<file path="config.mk">
export PLATFORM = ihp-sg13g2
export DESIGN_NAME = mpmc10_resv_mgr
export DESIGN_NICKNAME = d
export VERILOG_FILES = /design/src/rtl/mpmc10_resv_mgr.sv
export SDC_FILE = /design/constraint.sdc
export NUM_CORES = 1
export LEC_CHECK = 0
export ABC_AREA = 0
export ABC_CLOCK_PERIOD_IN_PS = 6500
export BUFFER_PORTS_ARGS = -buffer_cell sg13g2_buf_2
export CAP_MARGIN = 20
export CORE_MARGIN = 17
export CORE_UTILIZATION = 56
export CTS_CLUSTER_DIAMETER = 150
export DETAILED_ROUTE_END_ITERATION = 6
export GPL_TIMING_DRIVEN = 0
export MAX_ROUTING_LAYER = Metal4
export PLACE_DENSITY = 0.89
export SLEW_MARGIN = 20
export SYNTH_ARGS = -nofsm -noshare
export SYNTH_HDL_FRONTEND = slang
export SYNTH_SLANG_ARGS = --single-unit
</file>
<file path="constraint.sdc">
create_clock -name clk -period 6.5 [get_ports clk]
set_clock_uncertainty 0.1 [all_clocks]
set_input_delay 0.65 -clock clk [delete_from_list [all_inputs] [get_ports clk]]
set_output_delay 0.65 -clock clk [all_outputs]
set_load 0.005 [all_outputs]
</file>
<file path="src/rtl/mpmc10_resv_mgr.sv">
// mpmc10_resv_mgr: reservation table for load-reserved lines, round-robin set
// arbitration across channels and line invalidation on committed writes.
module mpmc10_resv_mgr #(
    parameter int NCH = 8,
    parameter int NAR = 4,
    parameter logic [3:0] IDLE = 4'd0
) (
    input  logic              clk,
    input  logic              rst_n,
    input  logic [3:0]        state,
    input  logic [NCH-1:0]    resv_req,
    input  logic [32*NCH-1:0] resv_adr_i,
    output logic [NCH-1:0]    resv_ack,
    input  logic              wr,
    input  logic [3:0]        wch,
    input  logic [31:0]       wadr,
    output logic [4*NAR-1:0]  resv_ch,
    output logic [32*NAR-1:0] resv_adr,
    output logic [NAR-1:0]    resv_vld
);
    localparam int VW = $clog2(NAR);

    logic [3:0]     ch_q [NAR];
    logic [3:0]     ch_d [NAR];
    logic [31:0]    adr_q [NAR];
    logic [31:0]    adr_d [NAR];
    logic [NAR-1:0] vld_q, vld_d;
    logic [NCH-1:0] ack_q, ack_d, elig;
    logic [3:0]     rr_q, rr_d, gi;
    logic [VW-1:0]  vic_q, vic_d, osel, fsel, sel;
    logic           gnt, own, free, idle;
    int             gsel;

    // Write channel is not needed: a matching store clears the line whoever owns it.
    logic unused_ok;
    assign unused_ok = ^{wch, wadr[4:0]};

    assign idle = (state == IDLE);
    // A requester seeing its ack this cycle must not be granted again.
    assign elig = resv_req & ~ack_q;

    always_comb begin
        ch_d  = ch_q;
        adr_d = adr_q;
        vld_d = vld_q;
        ack_d = '0;
        rr_d  = rr_q;
        vic_d = vic_q;
        gnt   = 1'b0;
        gsel  = 0;
        own   = 1'b0;
        free  = 1'b0;
        osel  = '0;
        fsel  = '0;
        for (int k = NCH - 1; k >= 0; k--) begin
            if (elig[(int'(rr_q) + k) % NCH]) begin
                gnt  = 1'b1;
                gsel = (int'(rr_q) + k) % NCH;
            end
        end
        gi = 4'(gsel);
        for (int e = NAR - 1; e >= 0; e--) begin
            if (!vld_q[e]) begin
                free = 1'b1;
                fsel = VW'(e);
            end
            if (vld_q[e] && ch_q[e] == gi) begin
                own  = 1'b1;
                osel = VW'(e);
            end
        end
        sel = own ? osel : (free ? fsel : vic_q);
        if (idle) begin
            for (int e = 0; e < NAR; e++) begin
                if (wr && vld_q[e] && adr_q[e][31:5] == wadr[31:5]) begin
                    vld_d[e] = 1'b0;
                    ch_d[e]  = 4'hF;
                end
                if (gnt && vld_q[e] && ch_q[e] == gi && VW'(e) != sel) begin
                    vld_d[e] = 1'b0;
                    ch_d[e]  = 4'hF;
                end
            end
            if (gnt) begin
                ch_d[sel]  = gi;
                adr_d[sel] = resv_adr_i[32*gsel +: 32];
                vld_d[sel] = 1'b1;
                ack_d      = NCH'(1) << gsel;
                rr_d       = (gi == 4'(NCH - 1)) ? 4'd0 : gi + 4'd1;
                vic_d      = (own || free) ? vic_q : vic_q + VW'(1);
            end
        end
    end

    always_ff @(posedge clk or negedge rst_n) begin
        if (!rst_n) begin
            for (int e = 0; e < NAR; e++) begin
                ch_q[e]  <= 4'hF;
                adr_q[e] <= '0;
            end
            vld_q <= '0;
            ack_q <= '0;
            rr_q  <= '0;
            vic_q <= '0;
        end else begin
            ch_q  <= ch_d;
            adr_q <= adr_d;
            vld_q <= vld_d;
            ack_q <= ack_d;
            rr_q  <= rr_d;
            vic_q <= vic_d;
        end
    end

    for (genvar e = 0; e < NAR; e++) begin : g_out
        assign resv_ch[4*e +: 4]   = ch_q[e];
        assign resv_adr[32*e +: 32] = adr_q[e];
    end
    assign resv_vld = vld_q;
    assign resv_ack = ack_q;
endmodule

</file>
# After elaboration in Yosys (flattened, before gate mapping)
# Cells that the tools add are included.
# W data, S select, Z words.
[word_totals]
elab_cells = 191
ff_bits = 161
in_bits = 307
[op_classes]
bitwise = 12
order_cmp = 12
n_shift = 2
n_addsub = 9
n_eq_ne = 12
mux = 94
reduce_logical = 38
[ops]
columns = ["operator", "count"]
rows = [
  ["$mux W32", 9],
  ["$shiftx A256 B32 Y32", 1],
  ["$bwmux W128", 1],
  ["$eq A27 B27 Y1", 4],
  ["$demux W32 S2", 1],
  ["$mux W4", 14],
  ["$mux W1", 44],
  ["$lt A4 B5 Y1 const B", 7],
  ["$shl A1 B32 Y8 const A", 1],
  ["$logic_and A1 B1 Y1", 26],
  ["$bmux W1 S3", 8],
  ["$reduce_or A3 Y1", 7],
  ["$mux W2", 10],
  ["$bwmux W16", 1],
  ["$eq A4 B4 Y1", 4],
  ["$mux W16", 1],
  ["$mux W8", 2],
  ["$add A3 B3 Y3 const B", 4],
  ["$and A8 B8 Y8", 1],
  ["$demux W4 S2", 1],
  ["$not A8 Y8", 1],
  ["$and A1 B1 Y1 const A", 7],
  ["$add A3 B1 Y3 const B", 2],
  ["$add A3 B2 Y3 const B", 2],
  ["other kinds (19)", 20],
]

# Logic depth before layout (Yosys ltp)
# Gate-level depths: netlist (run 1).
[logic_depth]
word_depth = 28
depth_mapped = 17
depth_no_buf = 11

# Worst setup path after synthesis (run 1)
# Ideal clock, no wire load.
[synth_timing]
path_type = "in2reg"
from = "input resv_req[0]"
to = "register adr_q, in the netlist resv_adr[69]"
stages = 16
arrival_time_ns = 2.740
required_ns = 6.282
n_path_buf = 5
setup_ns = 0.118
path_slack_ns = 3.542
cell_sequence = "nand2b_1 > buf_1 > mux4_1 > mux2_2 > buf_8 > a221oi_1 > a221oi_1 > buf_4 > or3_2 > a21o_1 > a221oi_1 > or3_2 > nand3_1 > buf_8 > buf_8 > mux2_1"
[synth_between]
elab_chain_len = 25
[synth_rtl]
columns = ["element", "line_no", "source"]
rows = [
  ["from (decl)", "11", "input logic [NCH-1:0] resv_req,"],
  ["$and A8 B8 Y8 *", "40", "assign elig = resv_req & ~ack_q;"],
  ["$bmux W1 S3", "56", "if (elig[(int'(rr_q) + k) % NCH]) begin"],
  ["$mux W1 (not written as such) (2 in a row)", "56", ""],
  ["$mux W32 (8 in a row)", "56", ""],
  ["$eq A4 B4 Y1", "67", "if (vld_q[e] && ch_q[e] == gi) begin"],
  ["$logic_and A1 B1 Y1", "67", ""],
  ["$mux W2 / $mux W1 (equally long branches) (4 in a row)", "67", ""],
  ["$mux W2", "72", "sel = own ? osel : (free ? fsel : vic_q);"],
  ["$not A2 Y3 (not written as such)", "86", "adr_d[sel] = resv_adr_i[32*gsel +: 32];"],
  ["$ge A3 B3 Y1 (not written as such) / $lt A3 B1 Y1 (equally long branches)", "86", ""],
  ["$logic_and A1 B1 Y1 (not written as such)", "86", ""],
  ["$mux W32 (not written as such)", "86", ""],
  ["$demux W32 S2", "86", ""],
  ["$bwmux W128", "86", ""],
  ["to (signal assigned)", "107", "adr_q <= adr_d;"],
  ["to (decl)", "25", "logic [31:0] adr_q [NAR];"],
]
# Every way passes the cells marked *; elsewhere a longest branch is shown, timed or not. The select of a mux whose other input is x is not followed.
# A chain may end at the register's enable or synchronous reset.

# Worst setup path after layout (run 1)
[layout_timing]
from = "register rr_q[0]"
to = "register adr_q, in the netlist resv_adr[77]"
[layout_between]
elab_chain_len = 25
[layout_rtl]
columns = ["element", "line_no", "source"]
rows = [
  ["from (decl)", "29", "logic [3:0] rr_q, rr_d, gi;"],
  ["from (signal assigned)", "110", "rr_q <= rr_d;"],
  ["$add A3 B3 Y3", "56, 58", ""],
  ["$bmux W1 S3", "56", ""],
  ["$mux W1 (not written as such) (2 in a row)", "56", ""],
  ["$mux W32 (8 in a row)", "56", ""],
  ["$eq A4 B4 Y1", "67", ""],
  ["$logic_and A1 B1 Y1", "67", ""],
  ["$mux W2 / $mux W1 (equally long branches) (4 in a row)", "67", ""],
  ["$mux W2", "72", ""],
  ["$not A2 Y3 (not written as such)", "86", ""],
  ["$ge A3 B3 Y1 (not written as such) / $lt A3 B1 Y1 (equally long branches)", "86", ""],
  ["$logic_and A1 B1 Y1 (not written as such)", "86", ""],
  ["$mux W32 (not written as such)", "86", ""],
  ["$demux W32 S2", "86", ""],
  ["$bwmux W128", "86", ""],
]
# Parallel ways exist; a longest one is shown, timed or not. The select of a mux whose other input is x is not followed.

==> out/qor.csv, run 1 <==
metric;value;unit
share of cells above drive strength 1;34.4;%
final-layout setup total negative slack;0;ns
Rows;49;
number of input and output port buffers inserted;435;
sum of Metal4 wire segment lengths after detailed routing;6.79;mm
Worst Setup EP;resv_adr[77];
worst-path fanout max;8;
setup slack of the most critical reg-to-reg path;2.21;ns
Pre-Repair DR Iteration Count;5;
FF+latch area;0.00789;mm2
die outline height;223;um
total global routing track utilization;25.5;%
final worst path period share;66.0;%
nets;1830;
initial core utilization;57.3;%
Setup Crit Path Kind;flop to flop;
Core Area;0.0349;mm2
final count of negative-setup-slack endpoints;0;
number of distinct library cells after synthesis;37;
die width;223;um
Congestion Overflow GR;0;
antenna cell count;0;
unrepaired setup endpoints after global routing;no;
deepest level of the CTS H-tree;5;
dominant cells by area after synthesis;sg13g2_dfrbpq_1, sg13g2_mux2_1, sg13g2_mux4_1;
routed len/inst;46.6;um
Max Clock Freq;233;MHz
total CTS buffers;49;
signed area change from the synthesized netlist to the final layout;30.0;%
maximum capacitance violations;0;
origin of the critical flop-to-flop path;rr_q[0];
launching element type of the critical path;flop;
Detailed Route Iter0 Violations;1060;
clock period minus final worst setup slack;4.29;ns
well tap count;0;
highest routed metal layer;Metal4;
share of the synthesized area in the top cell type;39.5;%
endpoint of the worst register-to-register path;resv_adr[77];
root cell of the clock tree;sg13g2_buf_8;
Clock Sinks;161;
vias per cell;7.40;
leading register cell type out of synthesis;sg13g2_dfrbpq_1;
area of the mapped netlist;0.0200;mm2
startpoint of the most critical setup path;rr_q[0];
Worst R2R Path Depth;20;
count of synthesis-stage warnings from yosys;1;
max-fanout violation count;1;
DIE AREA;0.0497;mm2
Worst slew margin;64.2;%
area occupied by multi-input gates;0.0110;mm2
total via count in the routed design;11300;
antenna violations before repair;0;
Hold Vio Cnt, Final;0;
Detailed Route WL;70.9;mm
number of storage elements in the synthesis netlist;161;
cell type contributing the most total cell area after synthesis;sg13g2_dfrbpq_1;
Clock Pin Slew Worst Setup and Hold Paths;0.03;ns
placer's final routability congestion estimate;0.901;
CTS resizes;0;
DRT antenna net count;0;
syn_area_per_cell;20.7;um2
TritonCTS clock tree;done;
data required time at the worst endpoint;6.64;ns
outcome;finished with violations;
buffer levels on the longest clock path;3;
worst min path class;flop to flop;
placed wire-length estimate after detailed placement;58.7;mm
number of hold buffers added after CTS;0;
clock insertion delay at the later pin of the skew report;0.38;ns
number of global-route vias before repair;11100;
final max-slew violation count;0;
wire length the detailed router placed on Metal2;33.1;mm
detailed-route DRC error count;0;
wire length of the first global-routing pass;98.7;mm
Cells after Synth;963;
violations in the final reports;max-fanout violations;
Worst EP arrival;4.42;ns
post-CTS setup repair buffer count;0;
Tightest Pin Transition;0.896;ns
number of I/O pins;463;
pin count of the biggest net entering global routing;17;
wire length on Metal3;31.0;mm
Synth Net Count;1270;
filler cell count;1348;
sort of element at the end of the critical path;flop;
share of the yosys chip area belonging to registers;39.5;%
## worst min path at each step
stage          startpoint       end  slack, ns  cells past startpoint
4_1_cts          vic_q[1]  vic_q[1]       0.18                      1
3_5_place_dp     vic_q[1]  vic_q[1]       0.18                      1
5_1_grt          vic_q[1]  vic_q[1]       0.20                      1
3_3_place_gp     vic_q[1]  vic_q[1]       0.17                      1
6_report         vic_q[1]  vic_q[1]       0.19                      1
2_1_floorplan    vic_q[1]  vic_q[1]       0.16                      1
## stage by stage
stage          cells  hold WS [ns]  area [um2]  setup slack [ns]  utilization [%]
2_1_floorplan    963         0.162       20000              3.54                -
3_3_place_gp    1398         0.175       23900              2.97             68.7
3_5_place_dp    1472         0.180       24500              2.33             70.2
4_1_cts         1522         0.183       26000              2.31             74.5
5_1_grt         1522         0.195       26000              1.99             74.5
6_report        1522         0.192       26000              2.21             74.5
## worst max-delay path: stages (launching register included)
cell and delay, ns:
sg13g2_dfrbpq_1 0.21, sg13g2_buf_16 0.09, sg13g2_buf_1 0.22, sg13g2_buf_2 0.17, sg13g2_buf_1 0.25, sg13g2_buf_2 0.18
sg13g2_buf_1 0.23, sg13g2_a21oi_1 0.15, sg13g2_nor2_1 0.09, sg13g2_nor4_1 0.06, sg13g2_o21ai_1 0.31, sg13g2_nor2b_1 0.23
sg13g2_mux2_1 0.20, sg13g2_a221oi_1 0.27, sg13g2_nor3_1 0.18, sg13g2_nand3_1 0.12, sg13g2_buf_8 0.10, sg13g2_buf_1 0.32
sg13g2_buf_8 0.18, sg13g2_buf_1 0.27, sg13g2_mux2_1 0.24
## synth_stat cells (11+ instances only)
cell type	count
sg13g2_mux2_1	196
sg13g2_dfrbpq_1	161
sg13g2_xnor2_1	103
sg13g2_mux4_1	76
sg13g2_buf_1	55
sg13g2_nand2_1	43
sg13g2_nor2_1	31
sg13g2_nand4_1	30
sg13g2_o21ai_1	26
sg13g2_inv_1	25
sg13g2_a21oi_1	19
sg13g2_nand3_1	18
sg13g2_nor3_1	17
sg13g2_nor4_1	17
sg13g2_and2_1	15
sg13g2_buf_2	15
sg13g2_nand2b_1	15
sg13g2_a22oi_1	12
sg13g2_nor2b_1	12
sg13g2_a221oi_1	11
sg13g2_xor2_1	11
## sequential cells by signal, indices dropped and copies added, names as in the netlist
signal	cells
resv_ack	8
resv_adr	128
resv_ch	16
resv_vld	4
rr_q	3
vic_q	2
## layout by cell type, fill, tap and decap left out, types with 12 or more instances in the layout
cell type | netlist | routed
sg13g2_a21oi_1 | 19 | 19
sg13g2_nand2b_1 | 15 | 15
sg13g2_nor2_1 | 31 | 31
sg13g2_and2_1 | 15 | 15
sg13g2_buf_1 | 55 | 129
sg13g2_nor2b_1 | 12 | 12
sg13g2_mux4_1 | 76 | 76
sg13g2_dfrbpq_1 | 161 | 161
sg13g2_inv_1 | 25 | 26
sg13g2_nor4_1 | 17 | 17
sg13g2_buf_16 | 1 | 17
sg13g2_nand3_1 | 18 | 18
sg13g2_o21ai_1 | 26 | 26
sg13g2_buf_8 | 10 | 43
sg13g2_xnor2_1 | 103 | 103
sg13g2_buf_2 | 15 | 450
sg13g2_nand2_1 | 43 | 43
sg13g2_nand4_1 | 30 | 30
sg13g2_a22oi_1 | 12 | 12
sg13g2_nor3_1 | 17 | 17
sg13g2_mux2_1 | 196 | 196
## layout make-up
cell class / count / share of cell area [%]
buffer: 87 / 3.48
clock buffer: 49 / 5.79
clock inverter: 1 / 0.0210
inverter: 27 / 0.594
multi-input combinational: 688 / 42.5
sequential: 161 / 30.4
timing repair buffer: 509 / 17.3
## routing by layer
metal   track usage, %  vias up
Metal2            45.2     5524
Metal4            1.49        0
Metal5               -        -
Metal1               -     4869
Metal3            28.8      876
## cell families (layout without fill, tap and decap cells)
family	count (synthesis)	in the layout	synth area share (%)
mux	273	273	32.4
compound gates	77	77	4.07
flops	161	161	39.5
simple gates	224	224	10.5
buf+inv	114	673	5.29
xor+xnor	114	114	8.28
Power of run 1 is not shown: default switching activity piles up to over one toggle a cycle in this logic, so the estimate is an artifact.
==> inputs of run 2 (changes only) <==
- ABC_CLOCK_PERIOD_IN_PS: 6500 -> 4000
- CORE_UTILIZATION: 56 -> 52
- PLACE_DENSITY: 0.89 -> 0.83
- clock period: 6.5 -> 4 ns (I/O delays scaled with it)
==> out/qor.csv, run 2 (synthesis results as in run 1) <==
metric;value;unit;change
utilization after layout;69.1;%;-5.5 points
clock insertion delay at the later pin of the skew report;0.37;ns;about the same
TritonCTS clock tree;done;;
Clock Pin Slew Worst Setup and Hold Paths;0.03;ns;about the same
Pre-Repair DR Iteration Count;5;;unchanged
wire length the detailed router placed on Metal2;33.5;mm;+1.2%
wire length on Metal3;30.1;mm;-3.0%
total global routing track utilization;23.1;%;-2.4 points
die width;230;um;+3.2%
Detailed Route WL;68.7;mm;-3.1%
routed len/inst;45.1;um;-3.2%
DRT antenna net count;0;;unchanged
commonest non-fill, non-tap cell in the layout;sg13g2_buf_2;;
Area after DPL;0.0245;mm2;about the same
final worst path period share;94.5;%;+29 points
root cell of the clock tree;sg13g2_buf_8;;
total via count in the routed design;10700;;-4.6%
data required time at the worst endpoint;4.15;ns;-2.49 ns
wire length of the first global-routing pass;94.7;mm;-4.0%
Rows;51;;+4.1%
Clock Sinks;161;;unchanged
Congestion Overflow GR;0;;unchanged
final max-slew violation count;0;;unchanged
vias per cell;7.06;;-4.7%
number of flip-flops under the largest register name;128;;unchanged
number of input and output port buffers inserted;435;;unchanged
Core Area;0.0377;mm2;+8.1%
maximum capacitance violations;0;;unchanged
worst-path cell chain;buf_16, buf_2, and2_2, xnor2_1, mux2_2, buf_8, a221oi_1, a221oi_1, buf_4, or3_2, a21o_1, a221oi_1, or3_2, nand3b_1, buf_8, buf_2, buf_8, buf_1, mux2_1;;
Slowest Stage Delay on Critical Path;0.30;ns;-0.02 ns
worst-path fanout max;8;;unchanged
Worst slew margin;71.4;%;+7.1 points
clock period minus final worst setup slack;3.78;ns;-0.508 ns
Hold Vio Cnt, Final;0;;unchanged
commonest cells after routing, fill and taps aside;sg13g2_buf_2, sg13g2_mux2_1, sg13g2_dfrbpq_1, sg13g2_buf_1, sg13g2_xnor2_1;;
outcome;finished with violations;;
nets;1831;;+0.055%
signed area change from the synthesized netlist to the final layout;30.2;%;
sum of Metal4 wire segment lengths after detailed routing;5.12;mm;-25%
sort of element at the end of the critical path;flop;;
initial core utilization;53.1;%;-4.3 points
number of hold buffers added after CTS;0;;unchanged
deepest level of the CTS H-tree;5;;unchanged
worst min path class;flop to flop;;
final count of negative-setup-slack endpoints;0;;unchanged
placed wire-length estimate after detailed placement;58.1;mm;-1.0%
die outline height;230;um;+3.2%
share of cells above drive strength 1;35.3;%;+0.90 points
detailed-route DRC error count;0;;unchanged
max-fanout violation count;1;;unchanged
number of I/O pins;463;;unchanged
placer's final routability congestion estimate;0.889;;-1.3%
launching element type of the critical path;flop;;
Detailed Route Iter0 Violations;966;;-8.9%
crit path max-delay cell type;sg13g2_a221oi_1;;
total CTS buffers;49;;unchanged
DIE AREA;0.0529;mm2;+6.5%
well tap count;0;;unchanged
Worst EP arrival;3.93;ns;-0.49 ns
unrepaired setup endpoints after global routing;no;;
filler cell count;1677;;+24%
violations in the final reports;max-fanout violations;;
pin count of the biggest net entering global routing;17;;unchanged
antenna violations before repair;0;;unchanged
number of global-route vias before repair;10700;;-2.9%
buffer levels on the longest clock path;3;;unchanged
Max Clock Freq;265;MHz;+13%
Tightest Pin Transition;0.717;ns;-0.179 ns
Setup Crit Path Kind;flop to flop;;
total non-filler cell area in the finished layout;0.0260;mm2;+0.13%
antenna cell count;0;;unchanged
Hold WS;0.183;ns;-0.00867 ns
==> run 2: cell types whose count changed in the layout (fill, tap and decap cells not counted), sizes merged <==
cell  before  now
buf      645  646
==> run 2: final timing paths <==
check,slack (ns),endpoint,startpoint,cells past startpoint
setup / recovery,0.22,resv_adr[115],rr_q[0],19
max in group asynchronous,2.64,resv_adr[34],rst_n,6
min in group asynchronous,0.50,resv_ch[10],rst_n,3
hold reg to reg,0.18,vic_q[1],vic_q[1],1
hold / removal,0.18,vic_q[1],vic_q[1],1
setup reg to reg,0.22,resv_adr[115],rr_q[0],19
==> run 2: what timing repair did <==
item	in CTS	in global routing
gates resized for setup	2	11
pin swaps	0	1
endpoints found under the setup margin	48	113
setup buffers	0	2
==> run 2: cell type report <==
cell class | count | area, um2 | share of cell area [%]
Sequential cell | 161 | 7890 | 30.3
Multi-Input combinational cell | 688 | 11000 | 42.4
Clock inverter | 1 | 5.44 | 0.0209
Timing Repair Buffer | 510 | 4520 | 17.4
Inverter | 27 | 154 | 0.593
Clock buffer | 49 | 1500 | 5.78
Buffer | 87 | 904 | 3.47
==> run 2: metrics by stage <==
stage | setup slack, ns | setup TNS (ns) | cells
floorplan | 1.29 | 0 | 963
CTS | 0.0214 | 0 | 1521
finish | 0.221 | 0 | 1523
global route | 0.0818 | 0 | 1523
detailed placement | -0.101 | -1.75 | 1471
global placement | 0.770 | 0 | 1398
==> run 2: routing by layer <==
metal	part of all wire [%]	GRT usage, %	vias to the layer above
Metal1	-	-	4861
Metal2	49	40.7	5281
Metal5	0	-	-
Metal3	44	26.0	606
Metal4	7.5	1.75	0
==> run 2: worst max-delay path: cells and delay by family (launching register included) <==
| kind | cells | cell delay (ns) |
|---|---|---|
| AO/OA/AOI/OAI | 4 | 0.75 |
| XOR/XNOR | 1 | 0.29 |
| buffers and inverters | 8 | 1.14 |
| flip-flops | 1 | 0.21 |
| multiplexers | 2 | 0.50 |
| AND/OR/NAND/NOR | 4 | 0.68 |
Power of run 2 is left out for the same reason.
==> inputs of run 3 (changes only) <==
- ABC_AREA: 0 -> 1
- CORE_UTILIZATION: 52 -> 51
- SETUP_SLACK_MARGIN: default -> 0.2
==> out/qor.csv, run 3 <==
metric;value;unit;change
worst-path fanout max;8;;unchanged
sort of element at the end of the critical path;flop;;
Cells after Synth;1433;;+49%
sum of Metal4 wire segment lengths after detailed routing;9.40;mm;+84%
Max Clock Freq;277;MHz;+4.7%
antenna cell count;0;;unchanged
deepest level of the CTS H-tree;5;;unchanged
number of storage elements in the synthesis netlist;161;;unchanged
final max-slew violation count;0;;unchanged
nets;2345;;+28%
wire length on Metal3;36.0;mm;+20%
maximum capacitance violations;0;;unchanged
die outline height;226;um;-1.5%
launching element type of the critical path;flop;;
detailed-route DRC error count;2;;+2
Worst EP arrival;3.77;ns;-0.16 ns
number of I/O pins;463;;unchanged
violations in the final reports;design-rule violations, max-fanout violations;;
max-fanout violation count;1;;unchanged
commonest cells after routing, fill and taps aside;sg13g2_buf_2, sg13g2_nand2_1, sg13g2_inv_1, sg13g2_dfrbpq_1, sg13g2_buf_1;;
Worst slew margin;80.3;%;+8.9 points
share of the yosys chip area belonging to registers;41.7;%;+2.3 points
total via count in the routed design;14000;;+30%
worst min path class;flop to flop;;
count of synthesis-stage warnings from yosys;1;;unchanged
unrepaired setup endpoints after global routing;no;;
Core Area;0.0363;mm2;-3.6%
initial core utilization;52.1;%;-0.98 points
placed wire-length estimate after detailed placement;65.3;mm;+12%
routed len/inst;38.4;um;-15%
vias per cell;6.86;;-2.8%
syn_area_per_cell;13.2;um2;-36%
well tap count;0;;unchanged
total global routing track utilization;27.1;%;+4.0 points
number of flip-flops under the largest register name;128;;unchanged
Clock Pin Slew Worst Setup and Hold Paths;0.03;ns;about the same
number of distinct library cells after synthesis;30;;-19%
pin count of the biggest net entering global routing;17;;unchanged
dominant cells by area after synthesis;sg13g2_dfrbpq_1, sg13g2_nand2_1, sg13g2_a21oi_1;;
total CTS buffers;49;;unchanged
final count of negative-setup-slack endpoints;0;;unchanged
Setup Crit Path Kind;flop to flop;;
DIE AREA;0.0513;mm2;-3.0%
clock insertion delay at the later pin of the skew report;0.40;ns;+0.03 ns
leading register cell type out of synthesis;sg13g2_dfrbpq_1;;
die width;226;um;-1.5%
Rows;50;;-2.0%
commonest non-fill, non-tap cell in the layout;sg13g2_buf_2;;
root cell of the clock tree;sg13g2_buf_8;;
wire length of the first global-routing pass;110;mm;+16%
Slowest Stage Delay on Critical Path;0.24;ns;-0.06 ns
clock period minus final worst setup slack;3.61;ns;-0.170 ns
area of the mapped netlist;0.0189;mm2;-5.4%
Pre-Repair DR Iteration Count;7;;+2
signed area change from the synthesized netlist to the final layout;34.8;%;
ranking of synthesized cells by instance count;sg13g2_nand2_1, sg13g2_inv_1, sg13g2_dfrbpq_1;;
cell type contributing the most total cell area after synthesis;sg13g2_dfrbpq_1;;
Clock Sinks;161;;unchanged
Detailed Route WL;78.2;mm;+14%
TritonCTS clock tree;done;;
Detailed Route Iter0 Violations;1642;;+70%
number of cells on the worst hold path;1;;unchanged
Synth Net Count;1740;;+37%
CP most frequent cell;sg13g2_buf_1;;
wire length the detailed router placed on Metal2;32.8;mm;-1.9%
Hold Vio Cnt, Final;0;;unchanged
DRT antenna net count;0;;unchanged
Tightest Pin Transition;0.494;ns;-0.223 ns
data required time at the worst endpoint;4.16;ns;about the same
share of the synthesized area in the top cell type;41.7;%;+2.3 points
crit path max-delay cell type;sg13g2_buf_1;;
outcome;finished with violations;;
final worst path period share;90.2;%;-4.2 points
Congestion Overflow GR;0;;unchanged
final-layout setup total negative slack;0;ns;unchanged
buffer levels on the longest clock path;3;;unchanged
most frequent cell after synthesis;sg13g2_nand2_1;;
antenna violations before repair;0;;unchanged
share of cells above drive strength 1;29.0;%;-6.4 points
placer's final routability congestion estimate;0.878;;-1.3%
setup slack of the most critical reg-to-reg path;0.39;ns;+0.17 ns
number of input and output port buffers inserted;444;;+2.1%
number of global-route vias before repair;13400;;+25%
Worst R2R Path Depth;26;;+7
[run 3: per-layer routing]
metal	up-vias	share of wire, %	GRT usage (%)
Metal1	6187	-	-
Metal2	6551	42	44.7
Metal3	1229	46	32.4
Metal4	0	12	2.56
Metal5	-	0	-
[run 3: what timing repair did]
item                                    in CTS  in global routing
cloned                                       0                  0
setup buffers                                0                 17
endpoints found under the setup margin       1                101
hold buffers                                 0                  0
gates resized for setup                      1                 12
pin swaps                                    0                 15
[run 3: cells by family after synthesis]
logic type,count (synthesis),synth area share [%]
AND/OR/NAND/NOR,584,25.4
buffers and inverters,293,10.3
flip-flops,161,41.7
AO/OA/AOI/OAI,361,20.0
XOR/XNOR,34,2.61
[run 3: final timing paths]
check                      startpoint            end
min                          vic_q[1]       vic_q[1]
min in group asynchronous       rst_n    resv_ack[1]
max in group asynchronous       rst_n  resv_adr[108]
min reg2reg                  vic_q[1]       vic_q[1]
max reg2reg                   rr_q[1]   resv_adr[80]
max                           rr_q[1]   resv_adr[80]
[run 3: per-stage QoR]
step                      hold slack (ns)  utilization, %  worst slack [ns]  cell area [um2]  instances
after global placement              0.174            63.2             0.727            22900       1877
after CTS                           0.185            69.2             0.231            25100       2020
final                               0.185            70.2             0.390            25500       2037
after detailed placement            0.174            65.0             0.170            23600       1970
after floorplan                     0.157               -              1.66            18900       1433
after global routing                0.196            70.2             0.204            25500       2037
[run 3: cell type report]
class,count,area (um2)
fill,1805,10800
multi-input combinational,979,9120
sequential,161,7890
timing repair buffer,554,5010
clock buffer,49,1500
inverter,211,1160
buffer,82,784
clock inverter,1,5.44
[run 3: critical path, delay by kind of cell, from the launching register on]
| kind | cells | cell delay, ns |
|---|---|---|
| AOI/OAI and AO/OA | 5 | 0.60 |
| xor gates and xnor gates | 1 | 0.17 |
| buffers and inverters | 12 | 1.75 |
| DFF | 1 | 0.19 |
| and+or+nand+nor | 8 | 0.65 |
Power of run 3 is left out for the same reason.
